### src/rtl/pc_redirect_unit_pkg.sv
// rtl/pc_redirect_unit_pkg.sv - shared encodings and constants for the next-PC redirect unit
package pc_redirect_unit_pkg;

    typedef enum logic [1:0] {
        NT_PLUS4   = 2'b00,
        NT_BR_OK   = 2'b01,
        NT_MISPRED = 2'b10,
        NT_JUMP    = 2'b11
    } next_type_e;

    typedef enum logic [1:0] {
        ST_BOOT     = 2'b00,
        ST_RUN      = 2'b01,
        ST_REDIRECT = 2'b10
    } pc_state_e;

    localparam logic [31:0] RESET_PC_DEFAULT = 32'h0000_3000;

    // Sequential fetch address; wraps naturally at the top of the 32-bit space.
    function automatic logic [31:0] pc_plus4(input logic [31:0] pc_cur);
        return pc_cur + 32'd4;
    endfunction

    function automatic logic [31:0] sat_inc(input logic [31:0] cnt);
        return (cnt == 32'hFFFF_FFFF) ? cnt : cnt + 32'd1;
    endfunction

endpackage

### src/rtl/pc_redirect_perf.sv
// rtl/pc_redirect_perf.sv - saturating event counters for mispredicts, jumps and taken ID predictions
module pc_redirect_perf
    import pc_redirect_unit_pkg::*;
(
    input  logic        clk,
    input  logic        rstn,
    input  logic        ev_mispred,
    input  logic        ev_jump,
    input  logic        ev_predict,
    output logic [31:0] mispredict_cnt,
    output logic [31:0] jump_cnt,
    output logic [31:0] predict_cnt
);

    always_ff @(posedge clk or negedge rstn) begin
        if (!rstn) begin
            mispredict_cnt <= 32'd0;
            jump_cnt       <= 32'd0;
            predict_cnt    <= 32'd0;
        end else begin
            if (ev_mispred) begin
                mispredict_cnt <= sat_inc(mispredict_cnt);
            end
            if (ev_jump) begin
                jump_cnt <= sat_inc(jump_cnt);
            end
            if (ev_predict) begin
                predict_cnt <= sat_inc(predict_cnt);
            end
        end
    end

endmodule

### src/rtl/pc_redirect_unit.sv
// rtl/pc_redirect_unit.sv - fetch PC register, redirect FSM and IF/ID, ID/EX flush generation
// Optional performance counters are enabled with PC_REDIRECT_PERF_EN.
module pc_redirect_unit
    import pc_redirect_unit_pkg::*;
#(
    parameter logic [31:0] RESET_PC = RESET_PC_DEFAULT
) (
    input  logic        clk,
    input  logic        rstn,
    input  logic        stall,
    input  logic [1:0]  next_type,
    input  logic [31:0] idex_pc_plus4,
    input  logic [31:0] jump_target,
    input  logic        id_branch,
    input  logic [31:0] id_branch_target,
    input  logic        if_ready,
`ifdef PC_REDIRECT_PERF_EN
    output logic [31:0] mispredict_cnt,
    output logic [31:0] jump_cnt,
    output logic [31:0] predict_cnt,
`endif
    output logic [31:0] pc,
    output logic        if_valid,
    output logic        flush_ifid,
    output logic        flush_idex
);

    pc_state_e   state;
    pc_state_e   state_next;
    next_type_e  nt;
    logic        is_live;
    logic        advance;
    logic        take_mispred;
    logic        take_jump;
    logic        redirect;
    logic        take_predict;
    logic [31:0] pc_next;

    assign nt = next_type_e'(next_type);

    // Event decode. Nothing is in flight during BOOT, so EX decisions are ignored there.
    always_comb begin
        is_live      = (state != ST_BOOT);
        advance      = if_ready && !stall;
        take_mispred = is_live && (nt == NT_MISPRED);
        take_jump    = is_live && (nt == NT_JUMP);
        redirect     = take_mispred || take_jump;
        take_predict = (state == ST_RUN) && !redirect && id_branch && advance;
    end

    // Redirects bypass stall/if_ready: the outstanding fetch is wrong-path anyway.
    always_comb begin
        pc_next = pc;
        if (take_mispred) begin
            pc_next = idex_pc_plus4;
        end else if (take_jump) begin
            pc_next = jump_target;
        end else if (take_predict) begin
            pc_next = id_branch_target;
        end else if (is_live && advance) begin
            pc_next = pc_plus4(pc);
        end
    end

    always_ff @(posedge clk or negedge rstn) begin
        if (!rstn) begin
            pc <= RESET_PC;
        end else begin
            pc <= pc_next;
        end
    end

    always_ff @(posedge clk or negedge rstn) begin
        if (!rstn) begin
            state <= ST_BOOT;
        end else begin
            state <= state_next;
        end
    end

    always_comb begin
        state_next = state;
        case (state)
            ST_BOOT:     state_next = ST_RUN;
            ST_RUN:      state_next = redirect ? ST_REDIRECT : ST_RUN;
            ST_REDIRECT: state_next = redirect ? ST_REDIRECT : ST_RUN;
            default:     state_next = ST_BOOT;
        endcase
    end

    // if_valid depends on registered state only; flushes are Mealy on the same-cycle decision.
    always_comb begin
        if_valid   = (state == ST_RUN) || (state == ST_REDIRECT);
        flush_ifid = redirect || take_predict;
        flush_idex = redirect;
    end

`ifdef PC_REDIRECT_PERF_EN
    pc_redirect_perf u_perf (
        .clk            (clk),
        .rstn           (rstn),
        .ev_mispred     (take_mispred),
        .ev_jump        (take_jump),
        .ev_predict     (take_predict),
        .mispredict_cnt (mispredict_cnt),
        .jump_cnt       (jump_cnt),
        .predict_cnt    (predict_cnt)
    );
`endif

endmodule
### config.mk
export PLATFORM = ihp-sg13g2
export DESIGN_NAME = pc_redirect_unit
export DESIGN_NICKNAME = d
export VERILOG_FILES = /design/src/rtl/pc_redirect_unit_pkg.sv /design/src/rtl/pc_redirect_perf.sv /design/src/rtl/pc_redirect_unit.sv
export SDC_FILE = /design/constraint.sdc
export NUM_CORES = 1
export LEC_CHECK = 0
export BUFFER_PORTS_ARGS = -buffer_cell sg13g2_buf_2
export CAP_MARGIN = 15
export CORE_MARGIN = 20
export CORE_UTILIZATION = 40
export DETAILED_ROUTE_END_ITERATION = 12
export PLACE_DENSITY = 0.79
export SYNTH_ARGS = -nofsm -noshare
export SYNTH_HDL_FRONTEND = slang
export SYNTH_SLANG_ARGS = --single-unit
### constraint.sdc
create_clock -name clk -period 1.2 [get_ports clk]
set_input_delay 0.12 -clock clk [delete_from_list [all_inputs] [get_ports clk]]
set_output_delay 0.12 -clock clk [all_outputs]
set_load 0.1 [all_outputs]
==> results_dict.tcl <==
set metrics [dict create \
    netlist_area_um2 5280 \
    fill_cells 722 \
    end_kind "flip-flop" \
    hold_buffers 0 \
    finalCoreUtilization_pct 60.6 \
    ys_types 32 \
    synthFlopType "dfrbpq_1" \
    hold_ws_ps 77.8 \
    cp.arrival_ps 1320 \
    ant_nets 0 \
    endpoint "pc[26]" \
    post-route-period-util_pct 101 \
    path_max_fanout 5 \
    synthCells 387 \
    syn-num-nets 490 \
    status "complete, but fails checks" \
    metal4WireLength_um 900 \
    yosys.area.top_type "dfrbpq_1" \
    critPathKind "reg -> reg" \
    critical_path_buf_inv_count 2 \
    fin_worst_skew_ps 6.22 \
    layout-drive-gt1-share_pct 37.5 \
    metal3WireLength_mm 7.46 \
    io_buffers 137 \
    dp_hpwl_mm 13.8 \
    cp_top_family "simple AND/OR/NAND/NOR gates" \
    cts_buffer_depth 2 \
    fin_crit_ps 1210 \
    critPathSlowestCell "dfrbpq_2" \
    postPlaceCellArea_um2 7070 \
    rsz0062_at_grt "true" \
    synth.most_common_cell "o21ai_1" \
    ir_drop_mv 14.1 \
    gp_congestion 0.562 \
    initial_utilization_pct 42.0 \
    grt_pass1_wl_mm 24.5 \
    synth_top_cells_by_count "o21ai_1 (54), nand2_1 (37), dfrbpq_1 (34)" \
    multi_input_area_um2 3190 \
    hold_viol 0 \
    holdCritPathClass "in -> reg" \
    path_cells "and3_2 > nand4_1 > buf_4 > buf_1 > nor4_2 > xnor2_1 > o21ai_1" \
    first_pass_iters 4 \
    vias 3726 \
    first_iter_violations 355 \
    die_w_um 155 \
    clk_pin_slew_ps 50 \
    dp_slack_ps -21.8 \
    syn_to_final_growth_pct 44.4 \
    clk_latency_ps 230 \
    timing.rr.end "pc[26]" \
    maxCapViolations 0 \
    track_usage_pct 9.13 \
    yosysTopAreaCellShare_pct 31.5 \
    ys_seq_elements 34 \
    die_h_um 155 \
    grt_overflow 0 \
    ios 138 \
    core-area_um2 12600 \
    stdcell_area_um2 7630 \
    cts_root_buf "buf_4" \
    grt_pass1_vias 3574 \
    synth_area_leaders "dfrbpq_1 (32%), o21ai_1 (9.3%), mux2_1 (7.2%)" \
    drt-wirelength-per-cell_um 27.8 \
    violations "negative setup slack" \
    numCtsBuffers 9 \
    drv_fanout 0 \
    worstRegToRegCells 7 \
    postSynthAreaPerCell_um2 13.6 \
    seq_area_um2 1710 \
    rrSetupSlack_ps -9 \
    worst_slack_ps -8.85 \
    leakage_nw 354 \
    startpoint "pc[9]" \
    yosysSeqAreaShare_pct 31.5 \
    max_stage_delay_ps 220 \
    power_density_nw_per_um2 1050 \
    final_max_slew_viol_count 0 \
    cts_tree "done" \
    vias_per_cell 6.02 \
    crit_required_ps 1310 \
    setup_viol 2 \
    nets 718 \
    drt-metal2-wl_mm 8.85 \
    path_depth 7 \
    critPathLaunchType "flip-flop" \
    fmax_mhz 827 \
    diodes 0 \
    grt_max_degree 9 \
    ctsHtreeMaxLevel 3 \
    num_rows 29 \
    tapCellCount 0 \
    antenna_found_initial 0 \
    r2r_start "pc[9]" \
    worst_slew_pin_slew_ps 245 \
    numClockSinks 34 \
    slew_headroom_pct 90.2 \
    wirelength_mm 17.2 \
    yosys_warnings 1 \
    dieArea_um2 24000 \
    drc 0 \
]
worst register-to-register path, stage delays in order, from the launching register on:
cell and delay [ps]:
dfrbpq_2 220, and3_2 170, nand4_1 150, buf_4 130
buf_1 80, nor4_2 130, xnor2_1 130, o21ai_1 80
per-layer routing:
layer / track usage (%) / part of all wire [%] / vias up
Metal1: - / - / 1884
Metal3: 14.3 / 43 / 152
Metal4: 0.270 / 5.2 / 0
Metal5: 0 / 0 / -
Metal2: 23.0 / 51 / 1690
worst min path at each step:
stage                           start     end  cells past startpoint
finish              idex_pc_plus4[13]  pc[13]                      3
global route        idex_pc_plus4[13]  pc[13]                      3
CTS                 idex_pc_plus4[13]  pc[13]                      3
detailed placement              pc[5]   pc[5]                      2
global placement                pc[0]   pc[0]                      2
floorplan                        rstn   pc[0]                      0
logic make-up (layout without fill, tap and decap cells):
family          count (synthesis)  after routing  synth area share (%)
simple gates                  137            137                  24.8
buf+inv                        61            293                  9.21
mux                            21             21                  7.21
xor+xnor                       13             13                  3.57
compound gates                121            121                  23.7
flops                          34             34                  31.5
final cells by class:
| cell class | count | area share [%] |
|---|---|---|
| multi-input cells | 292 | 41.8 |
| repair buffers | 252 | 31.7 |
| flip-flops and latches | 34 | 22.5 |
| inverters | 26 | 1.86 |
| clock buffers | 9 | 1.71 |
| clock inverters | 6 | 0.428 |
registers in the layout (all words and copies together) (netlist names):
| signal | cells |
|---|---|
| pc | 32 |
| state | 2 |
stage by stage:
step	setup TNS (ps)	power, W	std cells
after global placement	0	0.00710	565
after global routing	-456	0.00837	619
final	-14.9	0.00802	619
after floorplan	-2150	0.00594	387
after detailed placement	-39.4	0.00720	565
after CTS	0	0.00783	591
cells in the final DEF, fill, tap and decap left out, types with 4 or more instances in the layout:
| cell | netlist | final |
|---|---|---|
| a22oi_1 | 13 | 13 |
| a21o_1 | 7 | 7 |
| dfrbpq_2 | 0 | 26 |
| nand3_1 | 7 | 7 |
| nor2_1 | 22 | 21 |
| buf_2 | 15 | 152 |
| inv_1 | 26 | 32 |
| mux2_1 | 21 | 21 |
| nand2b_1 | 7 | 7 |
| nor4_2 | 3 | 4 |
| and2_1 | 8 | 8 |
| o21ai_1 | 54 | 54 |
| buf_4 | 2 | 24 |
| nand2_1 | 37 | 36 |
| a221oi_1 | 19 | 19 |
| buf_8 | 3 | 8 |
| dfrbpq_1 | 34 | 8 |
| buf_1 | 15 | 75 |
| a21oi_1 | 28 | 28 |
| nand4_1 | 10 | 10 |
| xnor2_1 | 10 | 10 |
| nor3_2 | 6 | 11 |
| nor3_1 | 13 | 8 |
power breakdown:
part / switching (W) / internal, W
clock: 0.000305 / 0.000290
sequential: 0.000342 / 0.00233
combinational: 0.00332 / 0.00144
total: 0.00396 / 0.00406
repair_timing:
action,CTS,global route
resized for setup,4,16
setup endpoints to repair,5,31
pin swaps,4,21
gates cloned,0,0
setup buffers,11,30
No activity file was read; power rests on OpenSTA's default activity.
